<file path="config.mk">
export PLATFORM = ihp-sg13g2
export DESIGN_NAME = lifegame_gen_ctrl_flat
export DESIGN_NICKNAME = d
export VERILOG_FILES = /design/src/rtl/lifegame_gen_ctrl_if.sv /design/src/rtl/lifegame_gen_ctrl.sv /design/src/flat_wrapper.sv
export SDC_FILE = /design/constraint.sdc
export NUM_CORES = 1
export LEC_CHECK = 0
export CAP_MARGIN = 20
export CELL_PAD_IN_SITES_DETAIL_PLACEMENT = 1
export CELL_PAD_IN_SITES_GLOBAL_PLACEMENT = 1
export CORE_ASPECT_RATIO = 1.2
export CORE_MARGIN = 24
export CORE_UTILIZATION = 49
export DETAILED_ROUTE_END_ITERATION = 16
export DONT_BUFFER_PORTS = 1
export GPL_TIMING_DRIVEN = 1
export PLACE_DENSITY_LB_ADDON = 0.15
export SLEW_MARGIN = 0
export SYNTH_ARGS = -nofsm -noshare
export SYNTH_HDL_FRONTEND = slang
export SYNTH_SLANG_ARGS = --single-unit
</file>
<file path="constraint.sdc">
create_clock -name clk -period 1.55 [get_ports clk]
set_input_delay 0.31 -clock clk [delete_from_list [all_inputs] [get_ports clk]]
set_output_delay 0.31 -clock clk [all_outputs]
set_load 0.03 [all_outputs]
</file>
<file path="src/rtl/lifegame_gen_ctrl_if.sv">
// ============================================================================
// Module   : lifegame_gen_ctrl_if
// Purpose  : Bundles the raster timing, seed-RAM, engine handshake and status
//            signals of the life-game generation scheduler.
//            Optional LIFEGAME_SINGLE_STEP_EN adds the step input.
// Revision : 1.0  initial release
// ============================================================================
`default_nettype none

interface lifegame_gen_ctrl_if #(
    parameter int CELLS_W = 64,
    parameter int CELLS_H = 48
);
    localparam int ADDR_W = $clog2(CELLS_W * CELLS_H);

    logic [9:0]        h_count;
    logic [9:0]        v_count;
    logic              run;
    logic              reseed;
    logic              lfsr_bit;
    logic              eng_done;
`ifdef LIFEGAME_SINGLE_STEP_EN
    logic              step;
`endif
    logic              eng_start;
    logic              eng_abort;
    logic              seed_we;
    logic [ADDR_W-1:0] seed_addr;
    logic              seed_wdata;
    logic              disp_bank;
    logic              wr_bank;
    logic [15:0]       gen_count;
    logic              overrun;
    logic              busy;

    modport master (
        input  h_count, v_count, run, reseed, lfsr_bit, eng_done,
`ifdef LIFEGAME_SINGLE_STEP_EN
        input  step,
`endif
        output eng_start, eng_abort, seed_we, seed_addr, seed_wdata,
        output disp_bank, wr_bank, gen_count, overrun, busy
    );

    modport slave (
        output h_count, v_count, run, reseed, lfsr_bit, eng_done,
`ifdef LIFEGAME_SINGLE_STEP_EN
        output step,
`endif
        input  eng_start, eng_abort, seed_we, seed_addr, seed_wdata,
        input  disp_bank, wr_bank, gen_count, overrun, busy
    );
endinterface

`default_nettype wire

</file>
<file path="src/rtl/lifegame_gen_ctrl.sv">
// ============================================================================
// Module   : lifegame_gen_ctrl
// Purpose  : Seeds the double-buffered cell RAM from the LFSR, launches one
//            generation every GEN_DIV frames and swaps banks in vblank.
//            Optional LIFEGAME_SINGLE_STEP_EN enables single-step requests.
// Revision : 1.0  initial release
// ============================================================================
`default_nettype none

module lifegame_gen_ctrl #(
    parameter int CELLS_W  = 64,
    parameter int CELLS_H  = 48,
    parameter int GEN_DIV  = 4,
    parameter int V_ACTIVE = 480
) (
    input  wire logic               clk,
    input  wire logic               rst,
    lifegame_gen_ctrl_if.master     bus
);
    localparam int                N_CELLS    = CELLS_W * CELLS_H;
    localparam int                ADDR_W     = $clog2(N_CELLS);
    localparam logic [ADDR_W-1:0] LAST_ADDR  = ADDR_W'(N_CELLS - 1);
    localparam logic [7:0]        LAST_FRAME = 8'(GEN_DIV - 1);
    localparam logic [9:0]        VB_LINE    = 10'(V_ACTIVE);

    typedef enum logic [1:0] {
        ST_SEED = 2'd0,
        ST_WAIT = 2'd1,
        ST_STEP = 2'd2,
        ST_SWAP = 2'd3
    } state_t;

    state_t            state_q, state_d;
    logic [ADDR_W-1:0] seed_addr_q, seed_addr_d;
    logic              seed_we_q, seed_we_d;
    logic              eng_start_q, eng_start_d;
    logic              eng_abort_q, eng_abort_d;
    logic              disp_bank_q, disp_bank_d;
    logic [15:0]       gen_count_q, gen_count_d;
    logic              overrun_q, overrun_d;
    logic [7:0]        frame_q, frame_d;
    logic              reseed_q, reseed_d;
    logic              vb_start, vb_end, gen_due;

    assign vb_start = (bus.v_count == VB_LINE) && (bus.h_count == 10'd0);
    assign vb_end   = (bus.v_count == 10'd0)   && (bus.h_count == 10'd0);

`ifdef LIFEGAME_SINGLE_STEP_EN
    logic step_q, step_d;
    assign gen_due = (bus.run && (frame_q == LAST_FRAME)) || step_q;
`else
    assign gen_due = bus.run && (frame_q == LAST_FRAME);
`endif

    always_comb begin
        state_d     = state_q;
        seed_addr_d = seed_addr_q;
        seed_we_d   = seed_we_q;
        eng_start_d = 1'b0;
        eng_abort_d = 1'b0;
        disp_bank_d = disp_bank_q;
        gen_count_d = gen_count_q;
        overrun_d   = overrun_q;
        frame_d     = frame_q;
        reseed_d    = reseed_q | bus.reseed;
`ifdef LIFEGAME_SINGLE_STEP_EN
        step_d      = step_q | (bus.step & ~bus.run);
`endif
        case (state_q)
            ST_SEED: begin
                // The write enable is armed one cycle after reset, then one cell per cycle.
                if (!seed_we_q) begin
                    seed_we_d = 1'b1;
                end else if (seed_addr_q == LAST_ADDR) begin
                    seed_we_d   = 1'b0;
                    seed_addr_d = '0;
                    frame_d     = 8'd0;
                    state_d     = ST_WAIT;
                end else begin
                    seed_addr_d = seed_addr_q + 1'b1;
                end
            end
            ST_WAIT: begin
                if (vb_start) begin
                    if (reseed_q) begin
                        reseed_d    = bus.reseed;
                        seed_we_d   = 1'b1;
                        seed_addr_d = '0;
                        state_d     = ST_SEED;
                    end else if (gen_due) begin
                        frame_d     = 8'd0;
                        eng_start_d = 1'b1;
                        state_d     = ST_STEP;
`ifdef LIFEGAME_SINGLE_STEP_EN
                        step_d      = bus.step & ~bus.run;
`endif
                    end else if (bus.run) begin
                        frame_d = frame_q + 8'd1;
                    end
                end
            end
            ST_STEP: begin
                if (bus.eng_done) begin
                    state_d = ST_SWAP;
                end else if (vb_end) begin
                    eng_abort_d = 1'b1;
                    overrun_d   = 1'b1;
                    state_d     = ST_WAIT;
                end
            end
            ST_SWAP: begin
                disp_bank_d = ~disp_bank_q;
                gen_count_d = gen_count_q + 16'd1;
                state_d     = ST_WAIT;
            end
            default: state_d = ST_SEED;
        endcase
    end

    always_ff @(posedge clk) begin
        if (rst) begin
            state_q     <= ST_SEED;
            seed_addr_q <= '0;
            seed_we_q   <= 1'b0;
            eng_start_q <= 1'b0;
            eng_abort_q <= 1'b0;
            disp_bank_q <= 1'b0;
            gen_count_q <= 16'd0;
            overrun_q   <= 1'b0;
            frame_q     <= 8'd0;
            reseed_q    <= 1'b0;
`ifdef LIFEGAME_SINGLE_STEP_EN
            step_q      <= 1'b0;
`endif
        end else begin
            state_q     <= state_d;
            seed_addr_q <= seed_addr_d;
            seed_we_q   <= seed_we_d;
            eng_start_q <= eng_start_d;
            eng_abort_q <= eng_abort_d;
            disp_bank_q <= disp_bank_d;
            gen_count_q <= gen_count_d;
            overrun_q   <= overrun_d;
            frame_q     <= frame_d;
            reseed_q    <= reseed_d;
`ifdef LIFEGAME_SINGLE_STEP_EN
            step_q      <= step_d;
`endif
        end
    end

    assign bus.eng_start  = eng_start_q;
    assign bus.eng_abort  = eng_abort_q;
    assign bus.seed_we    = seed_we_q;
    assign bus.seed_addr  = seed_addr_q;
    assign bus.seed_wdata = bus.lfsr_bit;
    assign bus.disp_bank  = disp_bank_q;
    assign bus.wr_bank    = ~disp_bank_q;
    assign bus.gen_count  = gen_count_q;
    assign bus.overrun    = overrun_q;
    assign bus.busy       = (state_q == ST_SEED) || (state_q == ST_STEP);

endmodule

`default_nettype wire

</file>
<file path="src/flat_wrapper.sv">
// flat-port wrapper written by rule: the top's interface ports become plain ports
module lifegame_gen_ctrl_flat 
#(
    parameter int CELLS_W  = 64,
    parameter int CELLS_H  = 48,
    parameter int GEN_DIV  = 4,
    parameter int V_ACTIVE = 480
)
  (clk, rst, bus_h_count, bus_v_count, bus_run, bus_reseed, bus_lfsr_bit, bus_eng_done, bus_eng_start, bus_eng_abort, bus_seed_we, bus_seed_addr, bus_seed_wdata, bus_disp_bank, bus_wr_bank, bus_gen_count, bus_overrun, bus_busy);
  lifegame_gen_ctrl_if #(.CELLS_W(CELLS_W), .CELLS_H(CELLS_H)) bus_i ();
  input  wire logic clk;
  input  wire logic rst;
  input wire logic [$bits(bus_i.h_count)-1:0] bus_h_count;
  input wire logic [$bits(bus_i.v_count)-1:0] bus_v_count;
  input wire logic [$bits(bus_i.run)-1:0] bus_run;
  input wire logic [$bits(bus_i.reseed)-1:0] bus_reseed;
  input wire logic [$bits(bus_i.lfsr_bit)-1:0] bus_lfsr_bit;
  input wire logic [$bits(bus_i.eng_done)-1:0] bus_eng_done;
  output wire logic [$bits(bus_i.eng_start)-1:0] bus_eng_start;
  output wire logic [$bits(bus_i.eng_abort)-1:0] bus_eng_abort;
  output wire logic [$bits(bus_i.seed_we)-1:0] bus_seed_we;
  output wire logic [$bits(bus_i.seed_addr)-1:0] bus_seed_addr;
  output wire logic [$bits(bus_i.seed_wdata)-1:0] bus_seed_wdata;
  output wire logic [$bits(bus_i.disp_bank)-1:0] bus_disp_bank;
  output wire logic [$bits(bus_i.wr_bank)-1:0] bus_wr_bank;
  output wire logic [$bits(bus_i.gen_count)-1:0] bus_gen_count;
  output wire logic [$bits(bus_i.overrun)-1:0] bus_overrun;
  output wire logic [$bits(bus_i.busy)-1:0] bus_busy;
  assign bus_i.h_count = bus_h_count;
  assign bus_i.v_count = bus_v_count;
  assign bus_i.run = bus_run;
  assign bus_i.reseed = bus_reseed;
  assign bus_i.lfsr_bit = bus_lfsr_bit;
  assign bus_i.eng_done = bus_eng_done;
  assign bus_eng_start = bus_i.eng_start;
  assign bus_eng_abort = bus_i.eng_abort;
  assign bus_seed_we = bus_i.seed_we;
  assign bus_seed_addr = bus_i.seed_addr;
  assign bus_seed_wdata = bus_i.seed_wdata;
  assign bus_disp_bank = bus_i.disp_bank;
  assign bus_wr_bank = bus_i.wr_bank;
  assign bus_gen_count = bus_i.gen_count;
  assign bus_overrun = bus_i.overrun;
  assign bus_busy = bus_i.busy;
  lifegame_gen_ctrl #(.CELLS_W(CELLS_W), .CELLS_H(CELLS_H), .GEN_DIV(GEN_DIV), .V_ACTIVE(V_ACTIVE)) u_core (.clk(clk), .rst(rst), .bus(bus_i));
endmodule
</file>
==> results of run 1 <==
[cell type report]
cell class	instances	area (um^2)	area share
repair buffers	35	256	0.0504
tie cells	44	319	0.0629
multi-input cells	206	2100	0.413
clock inverters	4	21.8	0.00429
inverters	18	98.0	0.0193
clock buffers	9	131	0.0257
flip-flops and latches	44	2160	0.424
[state kept, by name, summed over array words and instances (netlist names)]
register              cells
u_core.bus.gen_count     16
u_core.bus.eng_abort      1
u_core.bus.disp_bank      1
u_core.state_q            2
u_core.frame_q            8
u_core.bus.seed_we        1
u_core.bus.eng_start      1
u_core.reseed_q           1
u_core.bus.overrun        1
u_core.bus.seed_addr     12
[power breakdown]
group          total, uW  switching, uW  internal, uW
registers           1640           42.7          1600
logic                350            243           106
clock network        487            265           221
total               2480            551          1920
[routing by layer]
layer,vias up,wire (um),GRT usage
Metal1,1137,-,-
Metal2,979,5560,0.179
Metal3,25,3820,0.0915
Metal4,0,131,0
Metal5,-,0,0
[how the worst max path moves through the flow]
stage / end / slack (ns) / cells after the start
after global routing: u_core.frame_q[7]$_SDFFE_PP0P_ / 0.0009 / 5
after CTS: u_core.frame_q[5]$_SDFFE_PP0P_ / 0.13 / 5
final: u_core.frame_q[5]$_SDFFE_PP0P_ / 0.12 / 5
after floorplan: u_core.frame_q[5]$_SDFFE_PP0P_ / 0.21 / 5
after detailed placement: u_core.frame_q[6]$_SDFFE_PP0P_ / 0.09 / 6
after global placement: u_core.frame_q[5]$_SDFFE_PP0P_ / 0.12 / 6
[metrics by stage]
stage | util | instances | cell area, um^2 | hold WS [ns]
2_1_floorplan | - | 323 | 4780 | 0.280
3_3_place_gp | 0.556 | 347 | 4930 | 0.300
3_5_place_dp | 0.556 | 347 | 4930 | 0.314
4_1_cts | 0.573 | 360 | 5080 | 0.145
5_1_grt | 0.573 | 360 | 5080 | 0.130
6_report | 0.573 | 360 | 5080 | 0.130
[placed cells by master (no fill, tap or decap), types with 4 or more instances in the layout]
master and instances:
buf_4 9, nor2_1 36, nand2_1 20, and3_1 9, mux2_1 5, dfrbpq_1 44, a21oi_1 23, nor4_1 6
and4_1 5, tiehi 44, inv_1 22, xor2_1 11, buf_1 34, nor3_1 8, nor2b_1 7, o21ai_1 12
a221oi_1 4, nand4_1 11, xnor2_1 8, nand3_1 20
[cell families after synthesis]
| logic type | after synthesis | share of synthesized area |
|---|---|---|
| buf+inv | 29 | 0.0471 |
| simple gates | 137 | 0.287 |
| other cells | 1 | 0.00162 |
| xor+xnor | 19 | 0.0617 |
| flops | 44 | 0.482 |
| mux | 5 | 0.0203 |
| compound gates | 45 | 0.0998 |
[worst max-delay path: cells and delay by family (launching register included)]
family | cells | cell delay [ns]
muxes | 1 | 0.18
DFF | 1 | 0.26
and+or+nand+nor | 3 | 0.73
AOI/OAI and AO/OA | 1 | 0.14
==> impl_metrics.toml, run 1 <==
[run_status]
outcome = "completed"

[global_route]
antenna_found_initial = 0
grt_pass1_vias = 2295
grt_usage = 0.0654
grt_overflow = 0
grt_pass1_wl_um = 15300
grt_max_degree = 37

[setup_path]
rr_worst_depth = 5
r2r_slack_ns = 0.12
critical_path_class = "register to register"
slowest_stage = "dfrbpq_1"
end_kind = "register"
timing.rr.start = "u_core.bus.seed_addr[1]$_SDFFE_PP0P_"
crit_arrival_ns = 1.55
r2r_end = "u_core.frame_q[5]$_SDFFE_PP0P_"
cpPeakStageDelay_ns = 0.26
worstPathMaxFanout = 8
crit_start = "u_core.bus.seed_addr[1]$_SDFFE_PP0P_"
cp-start-kind = "register"
cp_data_required_time_ns = 1.67
cp_cell_sequence = "nand4_1 > nor4_2 > nand2_1 > a21oi_1 > mux2_1"

[die]
dieArea_um2 = 20600
ios = 62
core_um2 = 8870
die_x_um = 135
n_tap_cell = 0
num_rows = 27
dieHeight_um = 153
initial_utilization = 0.504

[clock_tree]
cts_sinks = 44
clk_pin_slew_ns = 0.05
htreeDepth = 3
clock_latency_ns = 0.23
cts_setup_buffers = 0
cts-hold-fix-buffers = 0
cts_resized = 0
clockBufferDepth = 2
cts_inserted_buffers = 9
root_buffer = "buf_4"
cts_tree = "built"

[timing]
worst_pin_slew_ns = 0.366
hold_violations = 0
clock_skew_ns = 0.00446
setup_tns_ns = 0
finalCriticalPeriod_ns = 1.43
drv_fanout = 0
max_freq_ghz = 0.699
slew_headroom = 0.854
rsz0062_at_grt = "false"
period_share = 0.923
fin_ws_ns = 0.119
timing.final.max_slew_violations = 0
finalSetupViolCount = 0

[yosys]
yosysTopAreaCell = "dfrbpq_1"
synth_ff_type = "dfrbpq_1"
synth_area_leaders = "dfrbpq_1 48%, nor2_1 5.8%, a21oi_1 4.7%"
ys_seq_area_frac = 0.482
synthTopCellsByCount = "44 x dfrbpq_1, 36 x nor2_1, 23 x a21oi_1, 20 x nand2_1, 20 x nand3_1"
ys_warn_count = 1
yosysMostFrequentCell = "dfrbpq_1"
syn_area_per_cell_um2 = 16.0
synthCells = 280
synthDistinctLibCells = 30
ys_seq_elements = 44
yosys.area.top_type_share = 0.482
synth_area_um2 = 4470

[placement]
place_congestion = 0.492
hpwl_um = 7460
port_buffers = 0
dp_slack_ns = 0.0923

[min_path]
hold_end = "u_core.bus.seed_addr[0]$_SDFFE_PP0P_"
hp-start = "rst"
min_path_type = "input pin to register"
holdPathStages = 1

[drt]
wl_um = 9520
ant_nets = 0
viasPerCell = 5.95
firstDrtPassIters = 4
drtIter0Drc = 103
route.detailed.drc = 0
wl_per_cell_um = 26.4
vias = 2141

[power_and_ir_drop]
p_total_uw = 2480
ir_drop_v = 0.00383
power_density_nw_per_um2 = 487
p_leak_uw = 0.214

[final_layout]
final_net_count = 384
layout-drive-gt1-share = 0.0361
syn2layout_area_growth_pct = 13.6
fill_cells = 630
diodes = 0

[run]
drv_cap = 0
(Power assumes the default switching activity.)
==> run 2: changes to the inputs <==
Settings changed: REMOVE_ABC_BUFFERS from default to 1.
==> run 2 against run 1 <==
  * Clock power shrank 1%
  * Fmax grew 4.6%
  * Cell count grew 0.28%
  * Highest routed layer unchanged
  * Sequential share of layout area shrank 0.061 points
  * Hold slack gained 0.0088 ns
  * Design area grew 0.14%
  * Flip-flop and latch count is the same
  * Die area is the same
  * Worst setup slack gained 0.063 ns
==> impl_metrics.toml, run 2 (same netlist as run 1, synthesis figures left out) <==
[clock_tree]
htreeDepth = 3
clockBufferDepth = 2
cts_tree = "built"
cts_inserted_buffers = 9
root_buffer = "buf_4"
clock_latency_ns = 0.23
clk_pin_slew_ns = 0.05
cts_sinks = 44
cts-hold-fix-buffers = 0

[final_layout]
final_net_count = 385
largest_reg_flops = 16
stdcell_count = 361
layout_common_cells = "44 x dfrbpq_1, 44 x tiehi, 36 x nor2_1"
syn2layout_area_growth_pct = 13.8
fin_area_um2 = 5090
diodes = 0
layout-drive-gt1-share = 0.0360

[die]
num_rows = 27
dieHeight_um = 153
n_tap_cell = 0
dieArea_um2 = 20600
core_um2 = 8870
initial_utilization = 0.504
die_x_um = 135
ios = 62

[timing]
finalCriticalPeriod_ns = 1.37
setup_tns_ns = 0
hold_violations = 0
slew_headroom = 0.860
max_freq_ghz = 0.731
clock_skew_ns = 0.00384
timing.final.max_slew_violations = 0
rsz0062_at_grt = "false"
finalSetupViolCount = 0
worst_pin_slew_ns = 0.350
drv_fanout = 0
period_share = 0.883

[drt]
viasPerCell = 5.79
wl_metal3_um = 3630
wl_per_cell_um = 25.0
vias = 2089
wl_metal4_um = 73
drtIter0Drc = 97
wl_metal2_um = 5340
firstDrtPassIters = 5
wl_um = 9040
route.detailed.drc = 0
ant_nets = 0

[setup_path]
r2r_slack_ns = 0.18
crit_start = "u_core.bus.seed_addr[2]$_SDFFE_PP0P_"
end_kind = "register"
rr_worst_depth = 7
cp-start-kind = "register"
r2r_end = "u_core.frame_q[7]$_SDFFE_PP0P_"
critical_path_class = "register to register"
timing.rr.start = "u_core.bus.seed_addr[2]$_SDFFE_PP0P_"
worstPathMaxFanout = 8
cp_data_required_time_ns = 1.66
critPathCapture = "u_core.frame_q[7]$_SDFFE_PP0P_"
crit_arrival_ns = 1.48

[run]
drv_cap = 0

[placement]
port_buffers = 0
dp.cells = 346
place_congestion = 0.599
placedInstanceArea_um2 = 4920
hpwl_um = 7100

[power_and_ir_drop]
p_leak_uw = 0.217
p_int_uw = 1920
power_density_nw_per_um2 = 484
p_comb_frac = 0.139
p_switching_uw = 538
clkPwrFrac = 0.196
pwr-share-seq = 0.665
switching_share = 0.219
p_total_uw = 2460
ir_drop_v = 0.00352

[global_route]
grt_usage = 0.0620
grt_overflow = 0
grt_pass1_wl_um = 14500
grt_pass1_vias = 2193
antenna_found_initial = 0
grt_max_degree = 37

[run_status]
outcome = "completed"

[min_path]
min_path_type = "input pin to register"
-- run 2: cell types whose count changed in the layout (fill, tap and decap cells not counted) --
cell,before,now
buf_1,34,35
-- run 2: cell type report --
type / count / area, um^2
inverter: 18 / 98.0
timing repair buffer: 36 / 263
clock buffer: 9 / 131
multi-input combinational: 206 / 2100
sequential: 44 / 2160
clock inverter: 4 / 21.8
tie: 44 / 319
fill: 615 / 3780
-- run 2: critical path: stages, from the launching register on --
cell and delay (ns):
dfrbpq_1 0.25, nand4_1 0.11, buf_2 0.12, nor4_2 0.18, buf_1 0.16, a21o_1 0.23
nor2_1 0.07, mux2_1 0.12
-- run 2: how the worst min path moves through the flow --
stage	start	to	slack, ns	depth (start not counted)
5_1_grt	rst	u_core.reseed_q$_SDFF_PP0_	0.13	1
4_1_cts	rst	u_core.reseed_q$_SDFF_PP0_	0.14	1
2_1_floorplan	u_core.frame_q[2]$_SDFFE_PP0P_	u_core.frame_q[2]$_SDFFE_PP0P_	0.28	2
3_5_place_dp	u_core.frame_q[2]$_SDFFE_PP0P_	u_core.frame_q[2]$_SDFFE_PP0P_	0.31	2
3_3_place_gp	u_core.frame_q[2]$_SDFFE_PP0P_	u_core.frame_q[2]$_SDFFE_PP0P_	0.30	2
6_report	rst	u_core.reseed_q$_SDFF_PP0_	0.14	1
-- run 2: layer usage --
layer,global-route usage,vias up,share of wire
Metal2,0.170,952,0.59
Metal5,0,-,0
Metal4,0,0,0.0081
Metal1,-,1128,-
Metal3,0.0859,9,0.40
-- run 2: through the flow --
step	utilization	hold WS [ns]	setup slack [ns]
3_3_place_gp	0.555	0.298	0.133
3_5_place_dp	0.555	0.308	0.0777
5_1_grt	0.574	0.125	0.0531
4_1_cts	0.572	0.143	0.0917
2_1_floorplan	-	0.280	0.0676
6_report	0.574	0.138	0.182
-- run 2: power by group through the flow --
stage	Combinational [uW]	Sequential (uW)	Clock (uW)
after CTS	339	1640	505
final	342	1640	481
after global placement	334	1660	0
after floorplan	186	1690	0
after global routing	383	1640	548
after detailed placement	338	1660	0
-- run 2: timing repair --
item,4_1_cts,5_1_grt
setup buffers,0,2
endpoints found under the setup margin,0,3
resized for setup,0,0
==> run 3: changes to the inputs <==
Settings changed: ABC_AREA from default to 1, CORE_UTILIZATION 49 to 47.
==> run 3 against run 2 <==
  * The run now ends with negative setup slack unresolved
  * Largest power group unchanged
  * Fmax fell by 17%
  * Synthesized cell count grew 1.1%
  * Largest cell class unchanged
  * Register-to-register slack lost 0.28 ns
  * Clock power is 2% higher
==> impl_metrics.toml, run 3 <==
[timing]
worst_pin_slew_ns = 0.239
finalSetupViolCount = 2
slew_headroom = 0.905
period_share = 1.06
clock_skew_ns = 0.00450
fin_ws_ns = -0.0963
rsz0062_at_grt = "true"
drv_fanout = 0
finalCriticalPeriod_ns = 1.65
hold_violations = 0
max_freq_ghz = 0.607
timing.final.max_slew_violations = 0

[drt]
vias = 2185
wl_metal2_um = 6330
ant_nets = 0
wl_metal3_um = 3490
wl_metal4_um = 392
firstDrtPassIters = 4
viasPerCell = 5.45
wl_per_cell_um = 25.5
route.detailed.drc = 0
drtIter0Drc = 116
wl_um = 10200

[setup_path]
crit_arrival_ns = 1.74
end_kind = "register"
critical_path_class = "register to register"
cp-start-kind = "register"
worstPathMaxFanout = 3
cp_data_required_time_ns = 1.64

[yosys]
synthTopCellsByCount = "53 x nor2_1, 44 x dfrbpq_1, 33 x inv_1, 32 x nand2_1, 28 x nor3_1"
ys_seq_elements = 44
synth_area_um2 = 4140
synth_ff_type = "dfrbpq_1"
muxShareOfSynthArea = 0
synth_xor_area_frac = 0.0105
synth_comb_area_leader = "simple AND/OR/NAND/NOR gates"
yosysTopAreaCell = "dfrbpq_1"
yosys.area_share.simple = 0.346
synthCells = 283
synth_compound_area_frac = 0.0687
ys_seq_area_frac = 0.520
yosysMostFrequentCell = "nor2_1"
synthDistinctLibCells = 25
synth_area_leaders = "dfrbpq_1 52%, nor2_1 9.3%, nor3_1 6.1%"
syn_area_per_cell_um2 = 14.6
yosys.area.top_type_share = 0.520
ys_warn_count = 1

[final_layout]
syn2layout_area_growth_pct = 23.0
largest_reg_flops = 16
stdcell_count = 401
layout_common_cells = "64 x buf_1, 52 x nor2_1, 44 x tiehi"
final_net_count = 425
fin_util = 0.607
fill_cells = 630
layout_commonest_cell = "buf_1"
diodes = 0
layout-drive-gt1-share = 0.0973

[die]
num_rows = 26
initial_utilization = 0.494
dieHeight_um = 151
die_x_um = 134
dieArea_um2 = 20200
ios = 62
n_tap_cell = 0
core_um2 = 8400

[run]
drv_cap = 0

[clock_tree]
clk_pin_slew_ns = 0.05
cts_inserted_buffers = 9
cts-hold-fix-buffers = 0
clockBufferDepth = 2
htreeDepth = 3
root_buffer = "buf_4"
cts_tree = "built"
clock_latency_ns = 0.24
cts_sinks = 44

[placement]
port_buffers = 0
hpwl_um = 7020
place_congestion = 0.495
dp.cells = 346

[global_route]
grt_usage = 0.0625
grt_pass1_wl_um = 13700
grt_max_degree = 29
grt_overflow = 0
antenna_found_initial = 0
grt_pass1_vias = 2044

[power_and_ir_drop]
ir_drop_v = 0.00320
clkPwrFrac = 0.221
p_comb_frac = 0.074
p_switching_uw = 396
pwr-share-seq = 0.706
p_int_uw = 1830
p_leak_uw = 0.174
switching_share = 0.178
power_density_nw_per_um2 = 436
p_total_uw = 2220

[run_status]
outcome = "complete, but fails checks"
violations = "negative setup slack"

[min_path]
min_path_type = "input pin to register"
## run 3: cell types whose count changed after synthesis, sizes merged, moves of 8 or more
cell,change
nand3,-15
xor2,-10
inv,+15
and3,-8
nor3,+23
nand2,+17
nor2b,+10
nor2,+20
## run 3: final timing paths
check / depth (start not counted) / startpoint / endpoint / slack [ns]
setup / recovery: 16 / u_core.state_q[1]$_SDFFE_PP0P_ / u_core.bus.gen_count[6]$_SDFFE_PP0P_ / -0.1
hold / removal: 1 / rst / u_core.bus.gen_count[5]$_SDFFE_PP0P_ / 0.13
setup reg to reg: 16 / u_core.state_q[1]$_SDFFE_PP0P_ / u_core.bus.gen_count[6]$_SDFFE_PP0P_ / -0.1
hold reg to reg: 2 / u_core.frame_q[4]$_SDFFE_PP0P_ / u_core.frame_q[4]$_SDFFE_PP0P_ / 0.31
## run 3: timing repair
item,CTS,global route
setup endpoints to repair,4,23
cloned,0,0
pin swaps,1,12
gates resized for setup,1,12
setup buffers,2,40
## run 3: power by group through the flow
stage,clock [uW],combinational [uW],sequential (uW)
after CTS,501,154,1570
after global placement,0,147,1590
after detailed placement,0,151,1590
after floorplan,0,95.2,1600
after global routing,559,186,1570
final,491,164,1570
## run 3: per-layer routing
layer	global-route usage	share of wire	vias to the layer above
Metal1	-	-	1152
Metal2	0.187	0.62	967
Metal3	0.0774	0.34	64
Metal4	0	0.038	2
Metal5	0	0	-
## run 3: metrics by stage
stage	setup TNS (ns)	cell area [um^2]	worst slack, ns	hold WS [ns]
6_report	-0.107	5100	-0.0963	0.128
5_1_grt	-1.44	5100	-0.234	0.110
4_1_cts	-0.00756	4770	-0.00756	0.131
3_5_place_dp	-0.0563	4600	-0.0315	0.301
3_3_place_gp	-0.0357	4600	-0.0130	0.286
2_1_floorplan	0	4420	0.0359	0.270
## run 3: logic make-up after synthesis
group	count (synthesis)
compound gates	31
xor+xnor	3
buf+inv	38
flops	44
other cells	1
simple gates	166
## run 3: layout make-up
class / count / area (um^2) / area share
clock buffers: 9 / 131 / 0.0256
clock inverters: 4 / 21.8 / 0.00427
inverters: 33 / 181 / 0.0356
multi-input cells: 200 / 1790 / 0.351
flip-flops and latches: 44 / 2160 / 0.424
tie cells: 44 / 319 / 0.0626
repair buffers: 67 / 492 / 0.0964
## run 3: worst max-delay path, stage by stage, from the launching register on
cell      delay, ns
dfrbpq_2       0.20
nand2_2        0.09
nor2_2         0.08
nand4_1        0.12
buf_2          0.11
buf_1          0.07
buf_1          0.07
buf_1          0.07
buf_1          0.07
buf_1          0.06
buf_1          0.06
buf_1          0.06
buf_1          0.06
buf_1          0.08
nor2_1         0.10
nor2_1         0.07
nor3_1         0.13
